File: config.mk
export PLATFORM = asap7
export DESIGN_NAME = cic_comp_fir
export DESIGN_NICKNAME = d
export VERILOG_FILES = /design/src/rtl/cic_comp_pkg.sv /design/src/rtl/comp_coef_rom.sv /design/src/rtl/cic_comp_fir.sv
export SDC_FILE = /design/constraint.sdc
export NUM_CORES = 1
export LEC_CHECK = 0
export BUFFER_PORTS_ARGS = -buffer_cell BUFx3_ASAP7_75t_R
export CAP_MARGIN = 20
export CELL_PAD_IN_SITES_DETAIL_PLACEMENT = 1
export CELL_PAD_IN_SITES_GLOBAL_PLACEMENT = 1
export CORE_MARGIN = 2
export CORE_UTILIZATION = 50
export CORNER = BC
export CTS_CLUSTER_SIZE = 24
export DETAILED_ROUTE_END_ITERATION = 12
export MAX_ROUTING_LAYER = M5
export PLACE_DENSITY = 0.84
export SKIP_LAST_GASP = 1
export SLEW_MARGIN = 25
export SYNTH_ARGS = -nofsm -noshare
export SYNTH_HDL_FRONTEND = slang
export SYNTH_SLANG_ARGS = --single-unit
File: constraint.sdc
# times in ps, capacitances in fF
create_clock -name clk -period 2340 [get_ports clk]
set_input_delay 351 -clock clk [delete_from_list [all_inputs] [get_ports clk]]
set_output_delay 351 -clock clk [all_outputs]
set_load 2 [all_outputs]
File: src/rtl/cic_comp_pkg.sv
// Shared definitions for the CIC compensation FIR: default tap count,
// coefficient width and table, and the sequencer state encoding.
package cic_comp_pkg;

  localparam int NTAPS_DEF = 16;
  localparam int COEF_W    = 16;
  localparam int COEF_LEN  = 16;

  typedef logic signed [COEF_W-1:0] coef_t;

  typedef enum logic [1:0] {
    IDLE  = 2'd0,
    MAC   = 2'd1,
    ROUND = 2'd2,
    HOLD  = 2'd3
  } fir_state_t;

  // Symmetric inverse-sinc style response; taps sum to 43000 so a full-scale DC input saturates.
  localparam coef_t COEF_TABLE [COEF_LEN] = '{
    -16'sd200,   16'sd300,  -16'sd600,   16'sd1200,
    -16'sd2200,  16'sd4000,  16'sd7000,  16'sd12000,
     16'sd12000, 16'sd7000,  16'sd4000, -16'sd2200,
     16'sd1200, -16'sd600,   16'sd300,  -16'sd200
  };

  function automatic coef_t coef_at(input int idx);
    coef_at = (idx >= 0 && idx < COEF_LEN) ? COEF_TABLE[idx] : '0;
  endfunction

endpackage

File: src/rtl/comp_coef_rom.sv
// Combinational coefficient lookup for the compensation FIR.
module comp_coef_rom
  import cic_comp_pkg::*;
#(
  parameter int NTAPS = NTAPS_DEF
) (
  input  logic [$clog2(NTAPS)-1:0] addr,
  output logic signed [COEF_W-1:0] data
);

  always_comb begin
    data = coef_at(int'(addr));
  end

endmodule

File: src/rtl/cic_comp_fir.sv
// Decimate-by-2 CIC compensation FIR: one serial MAC per tap over a circular
// sample buffer, round/saturate, then hold the result for a ready/valid consumer.
module cic_comp_fir
  import cic_comp_pkg::*;
#(
  parameter int NTAPS = NTAPS_DEF,
  parameter int IN_W  = 19,
  parameter int OUT_W = 16,
  parameter int SHIFT = 18
) (
  input  logic             clk,
  input  logic             rst,
  input  logic             in_valid,
  input  logic [IN_W-1:0]  in_data,
  output logic             out_valid,
  input  logic             out_ready,
  output logic [OUT_W-1:0] out_data,
  output logic             overrun
);

  localparam int AW    = $clog2(NTAPS);
  localparam int PROD_W = IN_W + COEF_W;
  localparam int ACC_W = PROD_W + AW;
  localparam int SUM_W = ACC_W + 1;

  localparam logic [AW-1:0]           LAST_TAP = AW'(NTAPS - 1);
  localparam logic signed [SUM_W-1:0] HALF     = SUM_W'(longint'(1) <<< (SHIFT - 1));
  localparam logic signed [SUM_W-1:0] SAT_HI   = SUM_W'((longint'(1) <<< (OUT_W - 1)) - 1);
  localparam logic signed [SUM_W-1:0] SAT_LO   = ~SAT_HI;

  fir_state_t state, state_next;

  logic signed [IN_W-1:0]   samples [NTAPS];
  logic [AW-1:0]            wr_ptr;
  logic [AW-1:0]            tap;
  logic [AW-1:0]            rd_addr;
  logic                     phase;
  logic signed [ACC_W-1:0]  acc;
  logic signed [COEF_W-1:0] coef;
  logic signed [PROD_W-1:0] prod;
  logic signed [ACC_W-1:0]  prod_ext;
  logic signed [SUM_W-1:0]  rounded;
  logic signed [SUM_W-1:0]  shifted;
  logic signed [OUT_W-1:0]  out_sat;

  logic accept;
  logic is_compute;
  logic handshake;
  logic start_mac;
  logic drop_in;
  logic drop_out;

  comp_coef_rom #(
    .NTAPS (NTAPS)
  ) u_coef_rom (
    .addr (tap),
    .data (coef)
  );

  always_comb begin
    accept     = in_valid && (state == IDLE || state == HOLD);
    is_compute = accept && phase;
    handshake  = (state == HOLD) && out_valid && out_ready;
    start_mac  = is_compute && (state == IDLE || handshake);
    drop_in    = in_valid && (state == MAC || state == ROUND);
    drop_out   = is_compute && (state == HOLD) && !handshake;
  end

  // Tap k reads the sample written k acceptances before the newest one.
  always_comb begin
    rd_addr  = wr_ptr - AW'(1) - tap;
    prod     = samples[rd_addr] * coef;
    prod_ext = {{AW{prod[PROD_W-1]}}, prod};
  end

  always_comb begin
    rounded = {acc[ACC_W-1], acc} + HALF;
    shifted = rounded >>> SHIFT;
    out_sat = shifted[OUT_W-1:0];
    if (shifted > SAT_HI) begin
      out_sat = {1'b0, {(OUT_W-1){1'b1}}};
    end else if (shifted < SAT_LO) begin
      out_sat = {1'b1, {(OUT_W-1){1'b0}}};
    end
  end

  always_comb begin
    state_next = state;
    case (state)
      IDLE:    if (start_mac) state_next = MAC;
      MAC:     if (tap == LAST_TAP) state_next = ROUND;
      ROUND:   state_next = HOLD;
      HOLD: begin
        if (start_mac) begin
          state_next = MAC;
        end else if (out_ready) begin
          state_next = IDLE;
        end
      end
      default: state_next = IDLE;
    endcase
  end

  always_ff @(posedge clk or negedge rst) begin
    if (!rst) begin
      state <= IDLE;
    end else begin
      state <= state_next;
    end
  end

  always_ff @(posedge clk or negedge rst) begin
    if (!rst) begin
      for (int i = 0; i < NTAPS; i++) begin
        samples[i] <= '0;
      end
      wr_ptr <= '0;
      phase  <= 1'b0;
    end else if (accept) begin
      samples[wr_ptr] <= $signed(in_data);
      wr_ptr          <= wr_ptr + AW'(1);
      phase           <= ~phase;
    end
  end

  always_ff @(posedge clk or negedge rst) begin
    if (!rst) begin
      acc <= '0;
      tap <= '0;
    end else if (start_mac) begin
      acc <= '0;
      tap <= '0;
    end else if (state == MAC) begin
      acc <= acc + prod_ext;
      tap <= tap + AW'(1);
    end
  end

  // out_data only changes in ROUND, so it stays frozen for the whole of HOLD.
  always_ff @(posedge clk or negedge rst) begin
    if (!rst) begin
      out_data  <= '0;
      out_valid <= 1'b0;
      overrun   <= 1'b0;
    end else begin
      if (state == ROUND) begin
        out_data  <= out_sat;
        out_valid <= 1'b1;
      end else if (handshake) begin
        out_valid <= 1'b0;
      end
      if (drop_in || drop_out) begin
        overrun <= 1'b1;
      end
    end
  end

endmodule

==> results of run 1 <==
critical path: cells and delay by family (launching register included):
family | cells | cell delay (ps)
adder cells (fa/ha/maj) | 6 | 314
AND/OR/NAND/NOR | 8 | 281
buffers and inverters | 5 | 175
AO/OA/AOI/OAI | 6 | 117
XOR/XNOR | 3 | 103
flip-flops | 1 | 99
cell usage in the layout (no fill, tap or decap), types with 37 or more instances in the layout:
| cell type | Yosys | final |
|---|---|---|
| BUFx3 | 13 | 53 |
| OA21x2 | 69 | 69 |
| XOR2x2 | 71 | 72 |
| OAI21x1 | 41 | 41 |
| AOI21x1 | 37 | 37 |
| OR3x1 | 68 | 68 |
| DFFASRHQNx1 | 370 | 370 |
| OA211x2 | 109 | 109 |
| MAJx2 | 61 | 61 |
| TIEHIx1 | 1 | 370 |
| NOR2x1 | 383 | 383 |
| NAND2x1 | 126 | 125 |
| AO21x1 | 449 | 449 |
| AND2x2 | 314 | 314 |
| FAx1 | 244 | 244 |
| AND3x1 | 86 | 86 |
| INVx1 | 406 | 405 |
| XNOR2x2 | 151 | 151 |
| OR2x2 | 100 | 100 |
how the worst max path moves through the flow:
stage	cells past startpoint	slack (ps)	endpoint	from
floorplan	38	1352	acc[36]$_DFFE_PN0P_	tap[0]$_DFFE_PN0P_
finish	28	1158	acc[36]$_DFFE_PN0P_	tap[0]$_DFFE_PN0P_
global route	28	1124	acc[36]$_DFFE_PN0P_	tap[0]$_DFFE_PN0P_
CTS	28	1191	acc[36]$_DFFE_PN0P_	tap[0]$_DFFE_PN0P_
detailed placement	28	1192	acc[36]$_DFFE_PN0P_	tap[0]$_DFFE_PN0P_
global placement	28	1219	acc[36]$_DFFE_PN0P_	tap[0]$_DFFE_PN0P_
logic make-up after synthesis:
logic type | Yosys count
AO/OA/AOI/OAI | 751
buffers and inverters | 644
flip-flops | 370
adder cells (fa/ha/maj) | 305
XOR/XNOR | 224
other | 1
AND/OR/NAND/NOR | 1098
cell type report:
cell class              instances  share of cell area, %
tie cells                     370                  3.497
clock inverters                10                 0.3970
multi-input cells            2378                  57.40
inverters                     407                  3.853
repair buffers                 57                  1.134
flip-flops and latches        370                  30.31
clock buffers                  29                  1.689
well taps                     273                  1.720
layer usage:
layer / wire length, µm / track usage [%] / up-vias / part of all wire [%]
M4: 924 / 1.671 / 128 / 9.4
M6: 0 / - / 0 / 0
M1: - / - / 10288 / -
M5: 192 / 1.296 / 0 / 1.9
M3: 5221 / 22.75 / 1559 / 53
M7: 0 / - / - / 0
M2: 3535 / 24.06 / 17357 / 36
through the flow:
step                cell area (µm²)  utilization, %  worst slack (ps)
floorplan                     457.8               -              1352
global placement              453.1           51.93              1219
detailed placement            453.1           51.93              1192
CTS                           462.8           53.04              1191
global route                  462.8           53.04              1124
finish                        462.8           53.04              1158
cells in the mapped netlist, types with 2 or more instances:
cell / count
AND2x2: 314
AND3x1: 86
AND4x1: 4
AO21x1: 449
AO221x1: 4
AO22x1: 2
AO31x2: 2
AO32x1: 4
AOI211x1: 4
AOI21x1: 37
AOI22x1: 6
BUFx2: 216
BUFx3: 13
BUFx4f: 2
BUFx6f: 6
DFFASRHQNx1: 370
FAx1: 244
INVx1: 406
MAJx2: 61
NAND2x1: 126
NAND3x1: 2
NOR2x1: 383
OA211x2: 109
OA21x2: 69
OA22x2: 3
OAI21x1: 41
OAI22x1: 17
OR2x2: 100
OR3x1: 68
OR3x2: 3
OR4x1: 7
XNOR2x2: 151
XOR2x2: 71
flip-flops by register name, indices dropped and copies added, names as in the netlist:
register   cells
wr_ptr         4
phase          1
tap            4
state          2
acc           37
out_valid      1
overrun        1
samples      304
out_data      16
==> metrics.md, run 1 <==
| Metric | Value |
|---|---|
| CP Class | reg2reg |
| Reg clk slew, reported paths | ~16 ps |
| Cell taking the most area after synthesis | DFFASRHQNx1 |
| Fraction of layout cells with a size suffix above 1 | around 27% |
| Most frequent cell on the critical path | FAx1 |
| Placed cell count | slightly below 4000 |
| DR iter-0 viols | roughly 780 |
| CP endpoint kind | register |
| Fin crit share | around half |
| Status | completed |
| Worst reg-to-reg path cell count | 28 |
| I/O Pins | 41 |
| Average vias per placed instance | 7.533 |
| Synth top area cells | DFFASRHQNx1 32%, FAx1 11%, AO21x1 8.9% |
| Syn Inst Count | 3393 |
| Cts repair resizes | 0 |
| Inserted Clock Buffers | 22 |
| Vias in the first global route | 28088 |
| Seq/Total Area, Yosys | 31.76% |
| Largest family of logic cells by synthesized area | simple AND/OR/NAND/NOR gates |
| Post-synthesis adder-cell area fraction | 13.09% |
| Syn Area/Cell | between 0.1 and 0.15 µm² |
| Minimum clock period | 1182 ps |
| Final Hold Viols | 0 |
| Critical path required time | 2399 ps |
| Gr ovfl total | 0 |
| Die area | between 0.001 and 0.0015 mm² |
| Ys async rst share | 100.0% |
| Root Buffer | BUFx8 |
| Crit Path Max Fanout | 48 |
| First-pass GRT wire length | 15.42 mm |
| Die X | about 34 µm |
| Rows | around 110 |
| Xor/xnor cell area share of the yosys netlist | under 10% |
| Netlist Area Pre-Place | ~440 µm² |
| Share of synthesized cell area in and, or, nand and nor gates | 21.88% |
| Core area | about 870 µm² |
| Tightest Hold Check Type | reg2reg |
| DP Wirelength | ~6.7 mm |
| Worst-case clock buffer depth | 3 |
| H-tree depth | 1 |
| Synth unique cells | 46 |
| Critical Path Max Stage Delay | ~100 ps |
| Worst-Margin Slew | between 200 and 300 ps |
| Crit path max-delay cell type | DFFASRHQNx1 |
| Layout Nets | around 3900 |
| Worst Hold Launch | overrun$_DFFE_PN0P_ |
| Hold Worst Slack | between 30 and 40 ps |
| GRT Overall Usage | a little over an eighth |
| Hold Crit Endpoint | overrun$_DFFE_PN0P_ |
| RR Startpoint | tap[0]$_DFFE_PN0P_ |
| Die height | around 34 µm |
| Compound-Gate Fraction of Synth Area | around 17% |
| Critical Path AT | roughly 1200 ps |
| Top_reg_cell synth | DFFASRHQNx1 |
| Worst R2R Setup Slack | approximately 1200 ps |
| Maxcap violations | 0 |
| Drt drc | 0 |
| Setup Buffers After CTS | 0 |
| Largest net degree at the start of global routing | ~130 |
| Hold depth | 1 |
| Sum of negative setup slack | 0 ps |
| DRT Pass-1 Iters | 4 |
| Area of the multi-input gates | between 200 and 300 µm² |
| Fillers | between 6000 and 7000 |
| Final ANT Viol Nets | 0 |
| Clock Skew | about 11 ps |
| Final setup violation count | 0 |
| Clock latency on the worst-skew pair | between 70 and 80 ps |
| Port bufs | 40 |
| #FFs+latches synth | 370 |
| CTS Hold Bufs | 0 |
| Post-DR wirelength/cell | 2.536 µm |
| R2R Path End | acc[36]$_DFFE_PN0P_ |
| Sequential Area | 140.3 µm² |
| Area share of the largest cell type after synthesis | around a third |
| Antenna diodes | 0 |
| CTS tree | built |
| Starting Density | between 50% and 60% |
| Clock sinks | 370 |
| Slew Limit Fails | 0 |
| Routability-driven placement congestion ratio | between 0.6 and 0.7 |
| YS warnings | 1 |
| Via Count | slightly below 30000 |
| Area Growth Syn to Fin | 4.770% |
| RSZ-0062 raised after global routing | no |
| Slew HR | approximately 15% |
| Fmax | between 800 and 900 MHz |
| Crit path launch type | register |
| Total Wirelength | around 9.9 mm |
| Non-Filler Instances | between 3000 and 4000 |
Power of run 1 is left out: the tool's default activity adds up to more than one toggle a clock period on the data nets, which glitch-free logic cannot reach.
==> run 2, diff against run 1 <==
--- a/config.mk
+++ b/config.mk
@@ -10,12 +10,12 @@
 export CELL_PAD_IN_SITES_DETAIL_PLACEMENT = 1
 export CELL_PAD_IN_SITES_GLOBAL_PLACEMENT = 1
 export CORE_MARGIN = 2
-export CORE_UTILIZATION = 50
+export CORE_UTILIZATION = 47
 export CORNER = BC
 export CTS_CLUSTER_SIZE = 24
 export DETAILED_ROUTE_END_ITERATION = 12
 export MAX_ROUTING_LAYER = M5
-export PLACE_DENSITY = 0.84
+export PLACE_DENSITY = 0.83
 export SKIP_LAST_GASP = 1
 export SLEW_MARGIN = 25
 export SYNTH_ARGS = -nofsm -noshare
==> constraint.sdc (replaced) <==
# times in ps, capacitances in fF
create_clock -name clk -period 1070 [get_ports clk]
set_input_delay 160.5 -clock clk [delete_from_list [all_inputs] [get_ports clk]]
set_output_delay 160.5 -clock clk [all_outputs]
set_load 2 [all_outputs]
==> run 2 against run 1 <==
Net effect: via count up 0.51%; first-iteration DRC count is 11% higher; flip-flop and latch count unchanged; sequential share of layout area fell by 0.22 points; die area grew 5.6%; critical endpoint is now acc[35]$_DFFE_PN0P_; largest cell class unchanged.
==> metrics.md, run 2 (synthesis gave the netlist of run 1 again) <==
| Metric | Value |
|---|---|
| Status | completed |
| Post-DR wirelength/cell | approximately 2.6 µm |
| Non-Filler Instances | between 3000 and 4000 |
| Hold Worst Slack | around 38 ps |
| RSZ-0062 raised after global routing | no |
| Fmax | 981.0 MHz |
| Fillers | ~6200 |
| Sequential Area | ~140 µm² |
| Vias in the first global route | 28128 |
| Clock sinks | between 300 and 400 |
| WL M3 | 5.349 mm |
| First-pass GRT wire length | around 16 mm |
| Most frequent cell on the critical path | FAx1 |
| Minimum clock period | around 1000 ps |
| DR iter-0 viols | 866 |
| Commonest non-fill, non-tap cell in the layout | AO21x1 |
| Largest net degree at the start of global routing | about 110 |
| Final Hold Viols | 0 |
| Die area | roughly 0.0012 mm² |
| Routed M2 length | 3.651 mm |
| Root Buffer | BUFx8 |
| CTS tree | built |
| CP Class | reg2reg |
| Max FFs per register | roughly 300 |
| Placed cell count | about 3900 |
| Final setup violation count | 0 |
| Routability-driven placement congestion ratio | roughly 0.62 |
| Via Count | ~29000 |
| Port bufs | 40 |
| DRT Pass-1 Iters | 5 |
| Antenna diodes | 0 |
| CTS Hold Bufs | 0 |
| Clock latency on the worst-skew pair | slightly below 80 ps |
| Worst-case clock buffer depth | 3 |
| DP Wirelength | around 7.0 mm |
| Sum of negative setup slack | 0 ps |
| Starting Density | between 40 and 50% |
| Critical Path Max Stage Delay | ~65 ps |
| Final ANT Viol Nets | 0 |
| Setup Buffers After CTS | 0 |
| Die height | ~35 µm |
| Crit path launch type | register |
| H-tree depth | 1 |
| Area of the multi-input gates | 265.6 µm² |
| Layout Nets | 3903 |
| I/O Pins | 41 |
| Reg clk slew, reported paths | approximately 15 ps |
| Maxcap violations | 0 |
| Inserted Clock Buffers | 22 |
| CP endpoint kind | register |
| Area Growth Syn to Fin | 5.542% |
| Fin crit share | 95.27% |
| Fraction of layout cells with a size suffix above 1 | ~28% |
| Commonest non-fill, non-tap cells in the layout | 449 x AO21x1, 405 x INVx1, 383 x NOR2x1 |
| Total Wirelength | about 10 mm |
| Drt drc | 0 |
| Clock Skew | 9.579 ps |
| Die X | around 35 µm |
| Rows | between 100 and 150 |
| Gr ovfl total | 0 |
| GRT Overall Usage | between 10% and 20% |
| Largest registers | samples: 304 flops, acc: 37 flops, out_data: 16 flops |
| Worst R2R Setup Slack | approximately 51 ps |
| Cts repair resizes | 0 |
| Critical Path AT | roughly 1100 ps |
| Core area | 924.3 µm² |
| Critical path required time | about 1100 ps |
| Average vias per placed instance | around 7.5 |
| Crit Path Max Fanout | 45 |
| Worst-Margin Slew | around 200 ps |
| Tightest Hold Check Type | reg2reg |
| Register name with the most flops | samples |
| Wire length on M4 | a little under 900 µm |
| Slew HR | a little under two fifths |
| Slew Limit Fails | 0 |
| Crit path max-delay cell type | FAx1 |
## run 2: changes by cell type in the layout (fill, tap and decap cells not counted), sizes merged
cell,delta
BUF,+28
INV,+2
CKINVDC,+1
## run 2: through the flow
stage	utilization, %	cell area (µm²)	setup WS (ps)
CTS	50.40	465.8	71.17
floorplan	-	457.8	81.73
global placement	49.37	456.3	84.92
detailed placement	49.37	456.3	72.94
global route	50.44	466.2	15.43
finish	50.44	466.2	50.66
## run 2: path summary, 6_finish.rpt
| path | start | to | cells after the start |
|---|---|---|---|
| min in group asynchronous | rst | out_data[14]$_DFFE_PN0P_ | 1 |
| max reg2reg | wr_ptr[0]$_DFFE_PN0P_ | acc[35]$_DFFE_PN0P_ | 32 |
| max | wr_ptr[0]$_DFFE_PN0P_ | acc[35]$_DFFE_PN0P_ | 32 |
| min reg2reg | overrun$_DFFE_PN0P_ | overrun$_DFFE_PN0P_ | 1 |
| max in group asynchronous | rst | samples[278]$_DFFE_PN0P_ | 4 |
| min | overrun$_DFFE_PN0P_ | overrun$_DFFE_PN0P_ | 1 |
## run 2: final cells by class
| class | count | share of cell area (%) |
|---|---|---|
| Multi-Input combinational cell | 2378 | 56.98 |
| Sequential cell | 370 | 30.09 |
| Inverter | 407 | 3.825 |
| Tie cell | 370 | 3.472 |
| Timing Repair Buffer | 87 | 1.827 |
| Tap cell | 281 | 1.758 |
| Clock buffer | 27 | 1.542 |
| Clock inverter | 13 | 0.5098 |
## run 2: critical path, delay by kind of cell (launching register included)
family | cells | cell delay, ps
xor gates and xnor gates | 1 | 20
AOI/OAI and AO/OA | 9 | 251
buffers and inverters | 8 | 186
adders and majority gates | 9 | 323
DFF | 1 | 60
and+or+nand+nor | 5 | 127
## run 2: layer usage
| layer | global-route usage (%) | vias to the layer above | part of all wire [%] |
|---|---|---|---|
| M7 | - | - | 0 |
| M6 | - | 0 | 0 |
| M5 | 1.286 | 0 | 2.0 |
| M4 | 1.290 | 113 | 8.6 |
| M3 | 22.34 | 1544 | 53 |
| M2 | 23.23 | 17472 | 36 |
| M1 | - | 10354 | - |
Power of run 2 is left out for the same reason.
==> run 3, diff against run 2 <==
--- a/config.mk
+++ b/config.mk
@@ -9,7 +9,7 @@
 export CAP_MARGIN = 20
 export CELL_PAD_IN_SITES_DETAIL_PLACEMENT = 1
 export CELL_PAD_IN_SITES_GLOBAL_PLACEMENT = 1
-export CORE_MARGIN = 2
+export CORE_MARGIN = 1
 export CORE_UTILIZATION = 47
 export CORNER = BC
 export CTS_CLUSTER_SIZE = 24
==> run 3 against run 2 <==
Net effect: final cell count barely moved; first-iteration DRC count is 0.46% higher; clock skew grew 2.6 ps; global-route usage grew 1.6 points; clock-buffer cell count up 3; wire length shrank 0.69%; non-clock buffer count fell by 5; sequential share of layout area barely moved; worst hold slack worse by 0.31 ps; flip-flop and latch count stayed put; die area fell by 11%; via count decreased by 0.11%; critical path type unchanged; highest routed layer unchanged.
==> metrics.md, run 3 (synthesis gave the netlist of run 1 again) <==
| Metric | Value |
|---|---|
| Status | completed |
| CP Class | reg2reg |
| Max FFs per register | a little over 300 |
| Crit path launch type | register |
| Layout Nets | approximately 3900 |
| Crit path max-delay cell type | FAx1 |
| Starting Density | 47.28% |
| Post-DR wirelength/cell | ~2.5 µm |
| Die X | approximately 33 µm |
| H-tree depth | 1 |
| Cts repair resizes | 0 |
| Worst-Margin Slew | 215.7 ps |
| CTS Hold Bufs | 0 |
| CTS tree | built |
| Fin crit share | a little over nine tenths |
| Root Buffer | BUFx8 |
| DRT Pass-1 Iters | 4 |
| Register name with the most flops | samples |
| Final setup violation count | 0 |
| Tightest Hold Check Type | reg2reg |
| Inserted Clock Buffers | 22 |
| DR iter-0 viols | between 800 and 900 |
| Critical Path Max Stage Delay | 66 ps |
| Clock sinks | 370 |
| Stages on the worst setup path | 30 |
| Drt drc | 0 |
| Via Count | around 29000 |
| Final Hold Viols | 0 |
| Rows | approximately 110 |
| Critical path buffers and inverters | 5 |
| Reg clk slew, reported paths | 15 ps |
| Fraction of layout cells with a size suffix above 1 | between 20 and 30% |
| Vias in the first global route | 27809 |
| Die area | around 0.0011 mm² |
| Worst reg-to-reg path cell count | 30 |
| DP Wirelength | slightly below 7 mm |
| Clock latency on the worst-skew pair | between 70 and 80 ps |
| Worst R2R Setup Slack | approximately 64 ps |
| Slew Limit Fails | 0 |
| Slew HR | 32.60% |
| Largest registers | samples: 304 flops, acc: 37 flops, out_data: 16 flops |
| Die height | 32.66 µm |
| Minimum clock period | 1006 ps |
| Worst-case clock buffer depth | 3 |
| Sum of negative setup slack | 0 ps |
| Largest net degree at the start of global routing | approximately 120 |
| Final ANT Viol Nets | 0 |
| Antenna diodes | 0 |
| I/O Pins | 41 |
| GRT Overall Usage | 14.60% |
| Area Growth Syn to Fin | 5.588% |
| Core area | ~930 µm² |
| Routability-driven placement congestion ratio | approximately 0.64 |
| Total Wirelength | between 10 and 15 mm |
| Fmax | 994.5 MHz |
| Average vias per placed instance | ~7.5 |
| First-pass GRT wire length | 15.47 mm |
| Most frequent cell on the critical path | FAx1 |
| Commonest non-fill, non-tap cell in the layout | AO21x1 |
| Clock Skew | ~12 ps |
| Setup Buffers After CTS | 0 |
| Crit Path Max Fanout | between 40 and 50 |
| Critical path required time | 1128 ps |
| Maxcap violations | 0 |
| Port bufs | 40 |
| RSZ-0062 raised after global routing | no |
| CP top delay family | adder cells |
| CP endpoint kind | register |
| Commonest non-fill, non-tap cells in the layout | 449 x AO21x1, 405 x INVx1, 383 x NOR2x1 |
| Hold depth | 1 |
| Critical Path AT | between 1000 and 1500 ps |
| Gr ovfl total | 0 |
[run 3: changes by cell type in the layout (fill, tap and decap cells not counted), moves of 2 or more]
cell / change
BUFx12: +3
BUFx3: -3
INVx5: -3
BUFx2: -2
BUFx6f: -2
BUFx8: +2
INVx3: -2
[run 3: worst reg2reg max path, delay by kind of cell, from the launching register on]
| family | cells | stage delay, ps |
|---|---|---|
| and+or+nand+nor | 5 | 149 |
| buffers and inverters | 5 | 116 |
| adders and majority gates | 7 | 325 |
| xor gates and xnor gates | 1 | 19 |
| AOI/OAI and AO/OA | 12 | 317 |
| DFF | 1 | 60 |
[run 3: final timing paths]
path / from / to
worst max register to register: wr_ptr[0]$_DFFE_PN0P_ / acc[34]$_DFFE_PN0P_
worst min register to register: overrun$_DFFE_PN0P_ / overrun$_DFFE_PN0P_
min in group asynchronous: rst / out_data[14]$_DFFE_PN0P_
worst max-delay path: wr_ptr[0]$_DFFE_PN0P_ / acc[34]$_DFFE_PN0P_
max in group asynchronous: rst / samples[52]$_DFFE_PN0P_
worst min-delay path: overrun$_DFFE_PN0P_ / overrun$_DFFE_PN0P_
[run 3: cell type report]
cell class	count	area [µm²]
fillers	6327	467.8
multi-input cells	2378	265.6
flip-flops and latches	370	140.3
inverters	407	17.83
tie cells	370	16.18
well taps	283	8.252
clock buffers	30	8.092
repair buffers	82	7.961
clock inverters	10	2.172
[run 3: per-stage QoR]
step	cells	util (%)	area (µm²)	worst slack (ps)	hold slack, ps
after floorplan	3762	-	457.8	81.73	35.89
after global placement	3889	48.79	455.8	97.96	37.40
after detailed placement	3889	48.79	455.8	80.08	37.34
after CTS	3929	49.89	466.1	72.52	37.61
after global routing	3930	49.92	466.4	29.63	38.84
final	3930	49.92	466.4	64.45	37.79
[run 3: per-layer routing]
metal  part of all wire [%]  vias up  global-route usage (%)  wire length [µm]
M5                      1.7        0                   1.354               170
M7                        0        -                       -                 0
M6                        0        0                       -                 0
M2                       36    17436                   26.46              3606
M3                       54     1603                   25.13              5354
M4                      8.7       76                   1.166               870
M1                        -    10337                       -                 -
Power of run 3 is left out for the same reason.
